**src/rtl/uart_defs_pkg.sv**
```systemverilog
// Shared UART TX definitions: frame state encodings, line levels and parity helper.
// Used by uart_tx_ctrl and by the downstream TX data multiplexer.
package uart_defs;

  typedef enum logic [2:0] {
    ST_IDLE   = 3'd0,
    ST_START  = 3'd1,
    ST_DATA   = 3'd2,
    ST_PARITY = 3'd3,
    ST_STOP   = 3'd4
  } tx_state_e;

  localparam logic TX_IDLE  = 1'b1;
  localparam logic TX_START = 1'b0;
  localparam logic TX_STOP  = 1'b1;

  // Even parity is the XOR of the byte; odd parity is its complement.
  function automatic logic calc_parity(input logic [7:0] data, input logic odd);
    calc_parity = odd ? ~(^data) : ^data;
  endfunction

endpackage

```
**src/rtl/uart_baud_counter.sv**
```systemverilog
// Bit-time counter: counts 0..BIT_CNT-1 while enabled and flags the last cycle of a bit.
module uart_baud_counter #(
  parameter int BIT_CNT = 434
) (
  input  logic clk,
  input  logic rst_n,
  input  logic clr,
  input  logic en,
  output logic wrap
);

  localparam int W = $clog2(BIT_CNT);
  localparam logic [W-1:0] LAST = W'(BIT_CNT - 1);

  logic [W-1:0] cnt_q;

  assign wrap = en && (cnt_q == LAST);

  // Free-running bit counter, held at zero while cleared and restarting after the last cycle.
  always_ff @(posedge clk or negedge rst_n) begin
    if (!rst_n) begin
      cnt_q <= '0;
    end else if (clr) begin
      cnt_q <= '0;
    end else if (en) begin
      cnt_q <= wrap ? '0 : cnt_q + W'(1);
    end
  end

endmodule

```
**src/rtl/uart_tx_ctrl.sv**
```systemverilog
// UART TX frame sequencer: accepts a byte on a start/busy handshake and walks
// START, eight data bits (LSB first), optional parity and STOP, emitting a
// bit-boundary strobe that the TX data multiplexer registers the line on.
module uart_tx_ctrl
  import uart_defs::*;
#(
  parameter int CLK_FREQ   = 50_000_000,
  parameter int BAUD       = 115200,
  parameter int PARITY_EN  = 1,
  parameter int PARITY_ODD = 0
) (
  input  logic       clk,
  input  logic       rst_n,
  input  logic       tx_start,
  input  logic [7:0] tx_din,
  output logic       tx_busy,
  output logic       tx_done,
  output logic [2:0] tx_state,
  output logic [7:0] tx_data,
  output logic [2:0] tx_data_index,
  output logic       tx_parity,
  output logic       end_bit_time
);

  localparam int BIT_CNT = CLK_FREQ / BAUD;

  tx_state_e  state_q;
  logic [7:0] data_q;
  logic [2:0] idx_q;
  logic       par_q;
  logic       ebt_q;
  logic       busy_q;
  logic       done_q;

  logic running;
  logic wrap;

  // The counter only runs inside a frame; in IDLE (or an illegal code) it is held at zero
  // so the START bit always begins a fresh bit time.
  assign running = (state_q == ST_START) || (state_q == ST_DATA) ||
                   (state_q == ST_PARITY) || (state_q == ST_STOP);

  uart_baud_counter #(
    .BIT_CNT(BIT_CNT)
  ) u_baud (
    .clk  (clk),
    .rst_n(rst_n),
    .clr  (!running),
    .en   (running),
    .wrap (wrap)
  );

  // Frame FSM with registered strobe, handshake, index and byte/parity latch.
  always_ff @(posedge clk or negedge rst_n) begin
    if (!rst_n) begin
      state_q <= ST_IDLE;
      data_q  <= '0;
      idx_q   <= '0;
      par_q   <= 1'b0;
      ebt_q   <= 1'b0;
      busy_q  <= 1'b0;
      done_q  <= 1'b0;
    end else begin
      ebt_q  <= 1'b0;
      done_q <= 1'b0;
      case (state_q)
        ST_IDLE: begin
          if (tx_start && !busy_q) begin
            state_q <= ST_START;
            data_q  <= tx_din;
            par_q   <= calc_parity(tx_din, PARITY_ODD != 0);
            idx_q   <= '0;
            ebt_q   <= 1'b1;
            busy_q  <= 1'b1;
          end
        end
        ST_START: begin
          if (wrap) begin
            state_q <= ST_DATA;
            idx_q   <= '0;
            ebt_q   <= 1'b1;
          end
        end
        ST_DATA: begin
          if (wrap) begin
            ebt_q <= 1'b1;
            if (idx_q == 3'd7) begin
              state_q <= (PARITY_EN != 0) ? ST_PARITY : ST_STOP;
            end else begin
              idx_q <= idx_q + 3'd1;
            end
          end
        end
        ST_PARITY: begin
          if (wrap) begin
            state_q <= ST_STOP;
            ebt_q   <= 1'b1;
          end
        end
        ST_STOP: begin
          if (wrap) begin
            state_q <= ST_IDLE;
            idx_q   <= '0;
            ebt_q   <= 1'b1;
            done_q  <= 1'b1;
            busy_q  <= 1'b0;
          end
        end
        default: begin
          // Recover from a corrupted state code silently: no strobe, no done.
          state_q <= ST_IDLE;
          idx_q   <= '0;
          busy_q  <= 1'b0;
        end
      endcase
    end
  end

  assign tx_state      = state_q;
  assign tx_data       = data_q;
  assign tx_data_index = idx_q;
  assign tx_parity     = par_q;
  assign end_bit_time  = ebt_q;
  assign tx_busy       = busy_q;
  assign tx_done       = done_q;

endmodule

```
**config.mk**
```make
export PLATFORM = ihp-sg13g2
export DESIGN_NAME = uart_tx_ctrl
export DESIGN_NICKNAME = d
export VERILOG_FILES = /design/src/rtl/uart_defs_pkg.sv /design/src/rtl/uart_baud_counter.sv /design/src/rtl/uart_tx_ctrl.sv
export SDC_FILE = /design/constraint.sdc
export NUM_CORES = 1
export LEC_CHECK = 0
export BUFFER_PORTS_ARGS = -buffer_cell sg13g2_buf_2
export CAP_MARGIN = 10
export CORE_MARGIN = 22
export CORE_UTILIZATION = 54
export DETAILED_ROUTE_END_ITERATION = 16
export PLACE_DENSITY_LB_ADDON = 0.12
export SYNTH_ARGS = -nofsm -noshare
export SYNTH_HDL_FRONTEND = slang
export SYNTH_SLANG_ARGS = --single-unit
```
**constraint.sdc**
```tcl
create_clock -name clk -period 1.5 [get_ports clk]
set_input_delay 0.15 -clock clk [delete_from_list [all_inputs] [get_ports clk]]
set_output_delay 0.15 -clock clk [all_outputs]
set_load 0.005 [all_outputs]
```
==> impl_results.md, run 1 <==
- Postcts setup bufs: 0
- Drt drc: 0
- Post-synthesis register bit count: 27
- Synth cell types: 26
- Antenna violations before repair: 0
- Min Hold Slack: 0.144 ns
- Ys flop type: dfrbpq_1
- Post-route ant nets: 0
- Layout area overhead: 13.0%
- GRT Metal2 Usage: 12.0%
- PortBufs: 28
- Vias in the first global route: 984
- Metal3 Usage GRT: 7.61%
- Syn_area_per_cell: 19.7 um^2
- Filler cells: 208
- VDD IR-drop max: 2580 uV
- # rows: 17
- Fmax: 826 MHz
- Largest net degree at the start of global routing: 9
- DIE HEIGHT: 110 um
- Post-Syn Nets: 131
- Die area: 12100 um^2
- Reg2reg setup slack: 0.29 ns
- Total Wirelength: 3960 um
- Final worst setup slack: 0.290 ns
- First-pass DRT Iterations: 4
- Routed length on Metal2: 2160 um
- Wire per inst: 24.9 um
- Most Used Layer, Global Route: Metal2
- Hold Crit Class: in -> reg
- Clock transition at path regs: 0.07 ns
- Crit-path max cell delay: 0.24 ns
- CTS tree: built
- Area share of the largest cell type after synthesis: 55.9%
- Crit path cell chain: or4_1, nor3_2, or2_1, buf_1, nor2_1
- Share of layout cells above drive strength 1: 22.6%
- GR Util All Layers: 4.77%
- R2R Path End: u_baud.cnt_q[8]
- Reg2reg path depth: 5
- Via count: 923
- Cts repair resizes: 0
- GRT Residual Overflow: 0
- Tap cells: 0
- Setup Skew: 0.00677 ns
- Core box area: 4230 um^2
- Crit-path max FO: 7
- Slowest CP cell: or4_1
- # Max-Cap Violations: 0
- Top Ports: 29
- WS Path Type: reg -> reg
- ANT cells: 0
- Initial Util: 55.9%
- First-pass GRT wire length: 6260 um
- Post-Place Worst Slack: 0.323 ns
- Status: finished clean
- Crit path time final: 1.21 ns
- Synth warn: 1
- Synthesized instance count: 120
- Vias per cell: 5.81
- DP HPWL: 3140 um
- CTS max path bufs: 2
- CTS root buffer: buf_2
- Final period util: 80.7%
- WHS Endpoint: tx_data[1]
- Yosys top cell by area: dfrbpq_1
- CTS sink cnt: 27
- Worst-Margin Slew: 0.229 ns
- Setup TNS: 0 ns
- Critical path required time: 1.59 ns
- # H-tree levels: 2
- Cell area after layout: 2670 um^2
- Routed wl Metal3: 1770 um
- Worst-skew pair later-pin latency: 0.21 ns
- WL Metal4: 36 um
- # setup viols final: 0
- Worst Path Arrival: 1.30 ns
- Worst Setup End Kind: flop
- Hold path depth: 2
- Die X: 110 um
- Mapped Area: 2360 um^2
- Total CTS buffers: 5
- RR Startpoint: u_baud.cnt_q[1]
- Register area share after synthesis: 55.9%
- Slew Limit Headroom: 90.8%
- # nets final: 171
- Startpoint Class: flop
- Final Hold Fails: 0
- Hold_buf cts: 0
- Pwr Density: 604 nW/um^2
- Layout Utilization: 63.2%
- Fin. max-slew vios: 0
- RSZ-0062 raised after global routing: no
- Max-fanout violation count: 0
- DR iter-0 viols: 40
- Post-DP Area: 2620 um^2
- Min-delay src: tx_din[1]
- Leak pwr: 111 nW
- Largest cells by area after synthesis: dfrbpq_1 (56%), xnor2_1 (8.0%), mux2_1 (6.1%)
- Metal4 global-route usage: 0%
- Routability cong.: 0.565
cell usage in the layout, fill, tap and decap left out, types with 2 or more instances in the layout:
cell / Yosys / layout
a21o_1: 5 / 5
a21oi_1: 4 / 4
and3_1: 2 / 2
buf_1: 0 / 8
buf_2: 1 / 33
dfrbpq_1: 27 / 27
inv_1: 5 / 6
mux2_1: 8 / 8
nand2_1: 6 / 6
nand2b_1: 4 / 4
nand3_1: 5 / 5
nor2_1: 15 / 15
nor3_1: 2 / 2
nor4_1: 2 / 2
o21ai_1: 5 / 5
or2_1: 2 / 2
xnor2_1: 13 / 13
xor2_1: 4 / 4
power breakdown:
| part | switching (mW) | internal [mW] | total, mW |
|---|---|---|---|
| sequential | 0.0393 | 1.13 | 1.17 |
| combinational | 0.0915 | 0.144 | 0.235 |
| clock | 0.138 | 0.0691 | 0.208 |
| total | 0.269 | 1.34 | 1.61 |
through the flow:
stage               instances  total power [mW]
floorplan                 120              1.29
global placement          153              1.43
detailed placement        153              1.43
CTS                       159              1.63
global route              159              1.67
finish                    159              1.61
synth_stat cells, types with 4 or more instances:
cell type   n
dfrbpq_1   27
nor2_1     15
xnor2_1    13
mux2_1      8
nand2_1     6
a21o_1      5
inv_1       5
nand3_1     5
o21ai_1     5
a21oi_1     4
nand2b_1    4
xor2_1      4
flip-flops by register name, indices dropped and copies added (netlist names):
register,flops
tx_state,3
tx_parity,1
end_bit_time,1
tx_data_index,3
tx_data,8
u_baud.cnt_q,9
tx_busy,1
tx_done,1
layer usage:
layer / share of wire [%] / vias to the layer above
Metal3: 45 / 8
Metal2: 54 / 412
Metal5: 0 / -
Metal4: 0.91 / 0
Metal1: - / 503
final cells by class:
cell class	instances	area (um^2)	area share (%)
repair buffers	36	312	11.7
inverters	5	27.2	1.02
clock buffers	5	45.4	1.70
clock inverters	1	5.44	0.204
flip-flops and latches	27	1320	49.5
multi-input cells	85	958	35.9
cells by family after synthesis:
family | share of synthesized area, %
compound gates | 6.14
xor+xnor | 10.4
buf+inv | 3.53
flops | 55.9
mux | 6.98
simple gates | 17.0
worst max path at each step:
stage                               start                to  slack, ns  cells past startpoint
after floorplan           u_baud.cnt_q[1]       tx_state[0]       0.42                      5
after global placement    u_baud.cnt_q[1]  tx_data_index[1]       0.38                      5
after detailed placement  u_baud.cnt_q[1]   u_baud.cnt_q[8]       0.32                      5
after CTS                 u_baud.cnt_q[1]   u_baud.cnt_q[8]       0.30                      5
after global routing      u_baud.cnt_q[1]   u_baud.cnt_q[7]       0.21                      5
final                     u_baud.cnt_q[1]   u_baud.cnt_q[8]       0.29                      5
worst max-delay path: cells and delay by family (launching register included):
kind,cells,cell delay [ns]
flops,1,0.23
buf+inv,1,0.16
simple gates,4,0.72
Note: power is estimated with default switching activity, not from simulation.
==> run 2: changes to the inputs <==
--- a/config.mk
+++ b/config.mk
@@ -5,6 +5,7 @@
 export SDC_FILE = /design/constraint.sdc
 export NUM_CORES = 1
 export LEC_CHECK = 0
+export ABC_AREA = 1
 export BUFFER_PORTS_ARGS = -buffer_cell sg13g2_buf_2
 export CAP_MARGIN = 10
 export CORE_MARGIN = 22
==> constraint.sdc (replaced) <==
create_clock -name clk -period 1.2 [get_ports clk]
set_input_delay 0.12 -clock clk [delete_from_list [all_inputs] [get_ports clk]]
set_output_delay 0.12 -clock clk [all_outputs]
set_load 0.005 [all_outputs]
==> run 2 against run 1 <==
Compared with the run above:
- register-to-register slack got worse by 0.09 ns
- die area increased by 0.87%
- count of clock-buffer cells in the layout unchanged
- clock power rose by 23%
- final area rose by 2.9%
- highest routed layer unchanged
- maximum frequency increased by 21%
- sequential cell count unchanged
- critical path depth rose by 3
- combinational power increased to 3.9 times the previous value
- via count up 12%
- critical endpoint is now tx_state[1]
- setup slack got worse by 0.093 ns
==> impl_results.md, run 2 <==
- Max-fanout violation count: 0 (unchanged)
- Hold_buf cts: 0 (unchanged)
- GRT Residual Overflow: 0 (unchanged)
- Core box area: 4260 um^2 (+0.73%)
- Fmax: 996 MHz (+21%)
- Mapped Area: 2400 um^2 (+1.5%)
- Layout area overhead: 14.5%
- Vias in the first global route: 1095 (+11%)
- Synth cell count leaders: dfrbpq_1 (27), nand2_1 (20), nor2_1 (19)
- Slowest CP cell: dfrbpq_1
- Vias per cell: 5.72 (-1.4%)
- # rows: 17 (unchanged)
- Total Wirelength: 3970 um (+0.18%)
- Slew Limit Headroom: 91.3% (+0.49 points)
- Min Hold Slack: 0.123 ns (-0.0210 ns)
- Share of layout cells above drive strength 1: 27.1% (+4.4 points)
- Setup TNS: 0 ns (unchanged)
- Tap cells: 0 (unchanged)
- Hold Crit Class: in -> reg
- WS Path Type: reg -> reg
- Post-synthesis register bit count: 27 (unchanged)
- Fin. max-slew vios: 0 (unchanged)
- Finished Layout Cells: 181 (+14%)
- Layout Utilization: 64.5% (+1.3 points)
- Total CTS buffers: 5 (unchanged)
- Antenna violations before repair: 0 (unchanged)
- DIE HEIGHT: 111 um (+0.44%)
- Clock transition at path regs: 0.07 ns (about the same)
- Post-DP Area: 2690 um^2 (+2.8%)
- # Max-Cap Violations: 0 (unchanged)
- ANT cells: 0 (unchanged)
- # setup viols final: 0 (unchanged)
- Via count: 1036 (+12%)
- Synth cell types: 22 (-15%)
- CTS tree: built
- Syn_area_per_cell: 17.0 um^2 (-14%)
- Drt drc: 0 (unchanged)
- Crit-path max FO: 6 (-1)
- Final period util: 83.6% (+3.0 points)
- # nets final: 193 (+13%)
- Setup Skew: 0.00675 ns (-0.0000190 ns)
- Ys flop type: dfrbpq_1
- First-pass GRT wire length: 6490 um (+3.8%)
- Most frequent cells in the layout: buf_2 (34), dfrbpq_1 (27), nand2_1 (20), nor2_1 (19), inv_1 (16)
- Largest cells by area after synthesis: dfrbpq_1 (55%), mux2_1 (6.1%), nand2_1 (6.1%)
- Post-Place Worst Slack: 0.181 ns (-0.141 ns)
- Register area share after synthesis: 55.1% (-0.80 points)
- First-pass DRT Iterations: 4 (unchanged)
- Cell area after layout: 2750 um^2 (+2.9%)
- Largest net degree at the start of global routing: 9 (unchanged)
- VDD IR-drop max: 11900 uV (+360%)
- Crit path time final: 1.00 ns (-0.207 ns)
- Max reg flops: 9 (unchanged)
- PortBufs: 28 (unchanged)
- Leading cell type in the layout, fill and taps excluded: buf_2
- Worst-Margin Slew: 0.217 ns (-0.0122 ns)
- Area share of the largest cell type after synthesis: 55.1% (-0.80 points)
- PnR Total Power: 2.96 mW (+83%)
- Yosys top cell by area: dfrbpq_1
- Die X: 111 um (+0.44%)
- Worst Setup End Kind: flop
- Worst-skew pair later-pin latency: 0.19 ns (-0.02 ns)
- Top Ports: 29 (unchanged)
- Crit-path max cell delay: 0.25 ns (about the same)
- Synthesized instance count: 141 (+18%)
- Routability cong.: 0.526 (-7.0%)
- Worst Path Arrival: 1.08 ns (-0.22 ns)
- Die area: 12200 um^2 (+0.87%)
- Post-route ant nets: 0 (unchanged)
- Status: finished clean
- Placed insts: 175 (+14%)
- CTS sink cnt: 27 (unchanged)
- Top reg by flops: u_baud.cnt_q
- Final worst setup slack: 0.196 ns (-0.0934 ns)
- DP HPWL: 3240 um (+3.2%)
- Most frequent cell after synthesis: dfrbpq_1
- DR iter-0 viols: 50 (+25%)
- CTS root buffer: buf_2
- Final Hold Fails: 0 (unchanged)
- CTS max path bufs: 2 (unchanged)
- Startpoint Class: flop
- Critical path required time: 1.27 ns (-0.32 ns)
- Leak pwr: 105 nW (-5.1%)
- # H-tree levels: 2 (unchanged)
- Pwr Density: 1080 nW/um^2 (+78%)
- Filler cells: 233 (+12%)
- Initial Util: 56.4% (+0.40 points)
- Synth warn: 1 (unchanged)
- Crit path cell chain: nor2_2, nand2_1, inv_1, nand2b_1, nor2b_1, nand2_2, nor2_1, a21oi_1
- RSZ-0062 raised after global routing: no
- Wire per inst: 21.9 um (-12%)
- Post-Syn Nets: 152 (+16%)
- GR Util All Layers: 4.78% (+0.0068 points)
-- run 2: power by group --
group	switching, mW	internal (mW)
clock	0.168	0.0865
combinational	0.476	0.430
sequential	0.146	1.65
total	0.790	2.17
-- run 2: critical path, delay by kind of cell, from the launching register on --
family / cells / cell delay [ns]
flops: 1 / 0.25
compound gates: 1 / 0.07
simple gates: 6 / 0.50
buf+inv: 1 / 0.06
-- run 2: per-layer routing --
| layer | global-route usage (%) | vias up | routed length [um] |
|---|---|---|---|
| Metal5 | 0 | - | 0 |
| Metal4 | 0 | 0 | 76 |
| Metal3 | 7.84 | 11 | 1780 |
| Metal2 | 11.7 | 471 | 2120 |
| Metal1 | - | 554 | - |
-- run 2: kinds of logic after synthesis --
family / Yosys count / synth area share (%)
AND/OR/NAND/NOR: 72 / 26.1
XOR/XNOR: 7 / 4.24
AO/OA/AOI/OAI: 10 / 4.24
multiplexers: 8 / 6.05
flip-flops: 27 / 55.1
buffers and inverters: 17 / 4.24
-- run 2: repair_timing --
action	CTS	global route
hold endpoints to repair	0	0
resized for setup	0	1
setup buffers	0	0
setup endpoints to repair	0	1
-- run 2: final cells by class --
| type | count | area (um^2) | area share, % |
|---|---|---|---|
| clock inverter | 1 | 5.44 | 0.198 |
| inverter | 16 | 92.5 | 3.37 |
| multi-input combinational | 97 | 974 | 35.5 |
| timing repair buffer | 35 | 307 | 11.2 |
| sequential | 27 | 1320 | 48.2 |
| clock buffer | 5 | 45.4 | 1.65 |
-- run 2: path summary, 6_finish.rpt --
path / startpoint / to / slack [ns] / cells after the start
worst max-delay path: tx_state[0] / tx_state[1] / 0.20 / 8
worst min-delay path: tx_din[7] / tx_data[7] / 0.12 / 2
worst max register to register: tx_state[0] / tx_state[1] / 0.20 / 8
worst min register to register: u_baud.cnt_q[0] / u_baud.cnt_q[0] / 0.30 / 1
max in group asynchronous: rst_n / tx_state[2] / 0.78 / 2
min in group asynchronous: rst_n / u_baud.cnt_q[0] / 0.14 / 1
==> run 3: changes to the inputs <==
--- a/config.mk
+++ b/config.mk
@@ -5,7 +5,7 @@
 export SDC_FILE = /design/constraint.sdc
 export NUM_CORES = 1
 export LEC_CHECK = 0
-export ABC_AREA = 1
+export ABC_AREA = 0
 export BUFFER_PORTS_ARGS = -buffer_cell sg13g2_buf_2
 export CAP_MARGIN = 10
 export CORE_MARGIN = 22
==> constraint.sdc (replaced) <==
create_clock -name clk -period 1 [get_ports clk]
set_input_delay 0.1 -clock clk [delete_from_list [all_inputs] [get_ports clk]]
set_output_delay 0.1 -clock clk [all_outputs]
set_load 0.005 [all_outputs]
==> run 3 against run 2 <==
Compared with the run above:
- the flow now finishes with violations (negative setup slack)
- clock skew grew 0.0043 ns
- final cell count unchanged
- critical path type unchanged
- setup slack got worse by 0.29 ns
- highest routed layer unchanged
- largest cell class unchanged
==> impl_results.md, run 3 (synthesis gave the netlist of run 1 again) <==
- # rows: 17 (unchanged)
- Total CTS buffers: 5 (unchanged)
- Pwr Density: 852 nW/um^2 (-21%)
- Fmax: 918 MHz (-7.8%)
- Placed insts: 170 (-2.9%)
- Fin. max-slew vios: 0 (unchanged)
- # Max-Cap Violations: 0 (unchanged)
- Post-Place Worst Slack: -0.0846 ns (-0.266 ns)
- Clock power frac: 14.1% (+5.5 points)
- Antenna violations before repair: 0 (unchanged)
- Leading cell type in the layout, fill and taps excluded: buf_2
- ANT cells: 0 (unchanged)
- Area occupied by multi-input gates: 1000 um^2 (+2.6%)
- Hold_buf cts: 0 (unchanged)
- Max-fanout violation count: 0 (unchanged)
- Setup TNS: -0.602 ns (-0.602 ns)
- Drt drc: 0 (unchanged)
- Vias per cell: 5.41 (-5.4%)
- Min Hold Slack: 0.0838 ns (-0.0396 ns)
- Sequential cell area: 1330 um^2 (+0.27%)
- Die X: 110 um (-0.43%)
- Routability cong.: 0.529 (+0.65%)
- Worst Path Arrival: 1.19 ns (+0.11 ns)
- Startpoint Class: flop
- GR Util All Layers: 4.90% (+0.12 points)
- Finished Layout Cells: 181 (unchanged)
- Tap cells: 0 (unchanged)
- Total Wirelength: 4180 um (+5.4%)
- DP HPWL: 3280 um (+1.2%)
- Share of layout cells above drive strength 1: 29.3% (+2.2 points)
- WS Path Type: reg -> reg
- GRT Residual Overflow: 0 (unchanged)
- # setup viols final: 12 (+12)
- Status: complete, but fails checks
- Routed length on Metal2: 2380 um (+12%)
- Worst Setup End Kind: flop
- Die area: 12100 um^2 (-0.87%)
- DR top layer: Metal4
- Final worst setup slack: -0.0891 ns (-0.285 ns)
- CTS tree: built
- Final period util: 109% (+25 points)
- Sw Share: 17.2% (-9.5 points)
- DR iter-0 viols: 44 (-12%)
- Crit-path max FO: 6 (unchanged)
- Sequential power share: 70.9% (+10 points)
- PortBufs: 28 (unchanged)
- Layout area overhead: 22.7%
- Vias in the first global route: 1009 (-7.9%)
- Largest net degree at the start of global routing: 9 (unchanged)
- Cell area after layout: 2900 um^2 (+5.6%)
- WL Metal4: 78 um (+2.6%)
- Internal power: 2.05 mW (-5.6%)
- Failing checks: negative setup slack
- Routed wl Metal3: 1730 um (-2.9%)
- Slew Limit Headroom: 90.7% (-0.60 points)
- Post-DP Area: 2750 um^2 (+2.2%)
- Worst-skew pair later-pin latency: 0.21 ns (+0.02 ns)
- First-pass DRT Iterations: 4 (unchanged)
- Worst-Margin Slew: 0.232 ns (+0.0150 ns)
- # H-tree levels: 2 (unchanged)
- Core box area: 4230 um^2 (-0.72%)
- CTS sink cnt: 27 (unchanged)
- CTS root buffer: buf_2
- Via count: 980 (-5.4%)
- Hold Crit Class: in -> async
- Clock transition at path regs: 0.08 ns (about the same)
- RSZ-0062 raised after global routing: yes
- Top Ports: 29 (unchanged)
- Crit path time final: 1.09 ns (+0.0853 ns)
- # nets final: 191 (-1.0%)
- Setup Skew: 0.0111 ns (+0.00431 ns)
- DIE HEIGHT: 110 um (-0.43%)
- Most frequent cells in the layout: buf_2 (38), dfrbpq_1 (25), buf_1 (24), xnor2_1 (13), nor2_1 (10)
- Wire per inst: 23.1 um (+5.4%)
- Layout Utilization: 68.7% (+4.1 points)
- Post-route ant nets: 0 (unchanged)
- Switching pwr: 0.425 mW (-46%)
- Leak pwr: 95.1 nW (-9.6%)
- PnR Total Power: 2.47 mW (-16%)
- Top reg by flops: u_baud.cnt_q
- Filler cells: 216 (-7.3%)
- First-pass GRT wire length: 6420 um (-1.2%)
- CTS max path bufs: 2 (unchanged)
- Max reg flops: 9 (unchanged)
- Logic pwr share: 15.1% (-16 points)
- VDD IR-drop max: 5650 uV (-52%)
- Critical path required time: 1.10 ns (-0.17 ns)
- Initial Util: 55.9% (-0.40 points)
- Final Hold Fails: 0 (unchanged)
-- run 3: cell count changes in the layout (fill, tap and decap cells not counted), moves of 4 or more --
cell     delta
nand2_1    -15
buf_2       +4
xor2_1      +4
nor3_1      -8
xnor2_1     +6
nand2_2     -4
nor2_1      -9
inv_1      -10
buf_1      +18
a21o_1      +5
-- run 3: cell type report --
cell class	instances	share of cell area [%]
Clock inverter	1	0.188
Sequential cell	27	45.7
Clock buffer	7	2.06
Timing Repair Buffer	56	16.6
Multi-Input combinational cell	85	34.5
Inverter	5	0.938
-- run 3: worst max-delay path, cell delays in order, from the launching register on --
cell and delay, ns:
dfrbpq_2 0.20, or4_1 0.24, nor3_2 0.17, or2_2 0.19, mux2_2 0.19
-- run 3: final timing paths --
path | startpoint | cells after the start | to | slack (ns)
setup / recovery | u_baud.cnt_q[6] | 4 | tx_state[0] | -0.09
hold / removal | rst_n | 1 | tx_data_index[0] | 0.08
setup reg to reg | u_baud.cnt_q[6] | 4 | tx_state[0] | -0.09
hold reg to reg | tx_data[1] | 1 | tx_data[1] | 0.33
max in group asynchronous | rst_n | 2 | tx_data[6] | 0.61
min in group clk | tx_din[5] | 2 | tx_data[5] | 0.08
-- run 3: timing repair --
action	CTS	global route
setup buffers	2	2
setup endpoints to repair	13	15
gates cloned	0	0
pin swaps	6	4
resized for setup	8	3
-- run 3: power by group through the flow --
stage          Combinational (mW)  Clock, mW  Sequential (mW)
4_1_cts                     0.387      0.358             1.75
5_1_grt                     0.410      0.392             1.77
6_report                    0.372      0.347             1.75
2_1_floorplan               0.153          0             1.79
3_5_place_dp                0.375          0             1.79
3_3_place_gp                0.369          0             1.78
-- run 3: routing by layer --
| metal | GRT usage (%) | vias up |
|---|---|---|
| Metal1 | - | 541 |
| Metal2 | 13.3 | 426 |
| Metal3 | 7.08 | 13 |
| Metal4 | 0 | 0 |
| Metal5 | 0 | - |
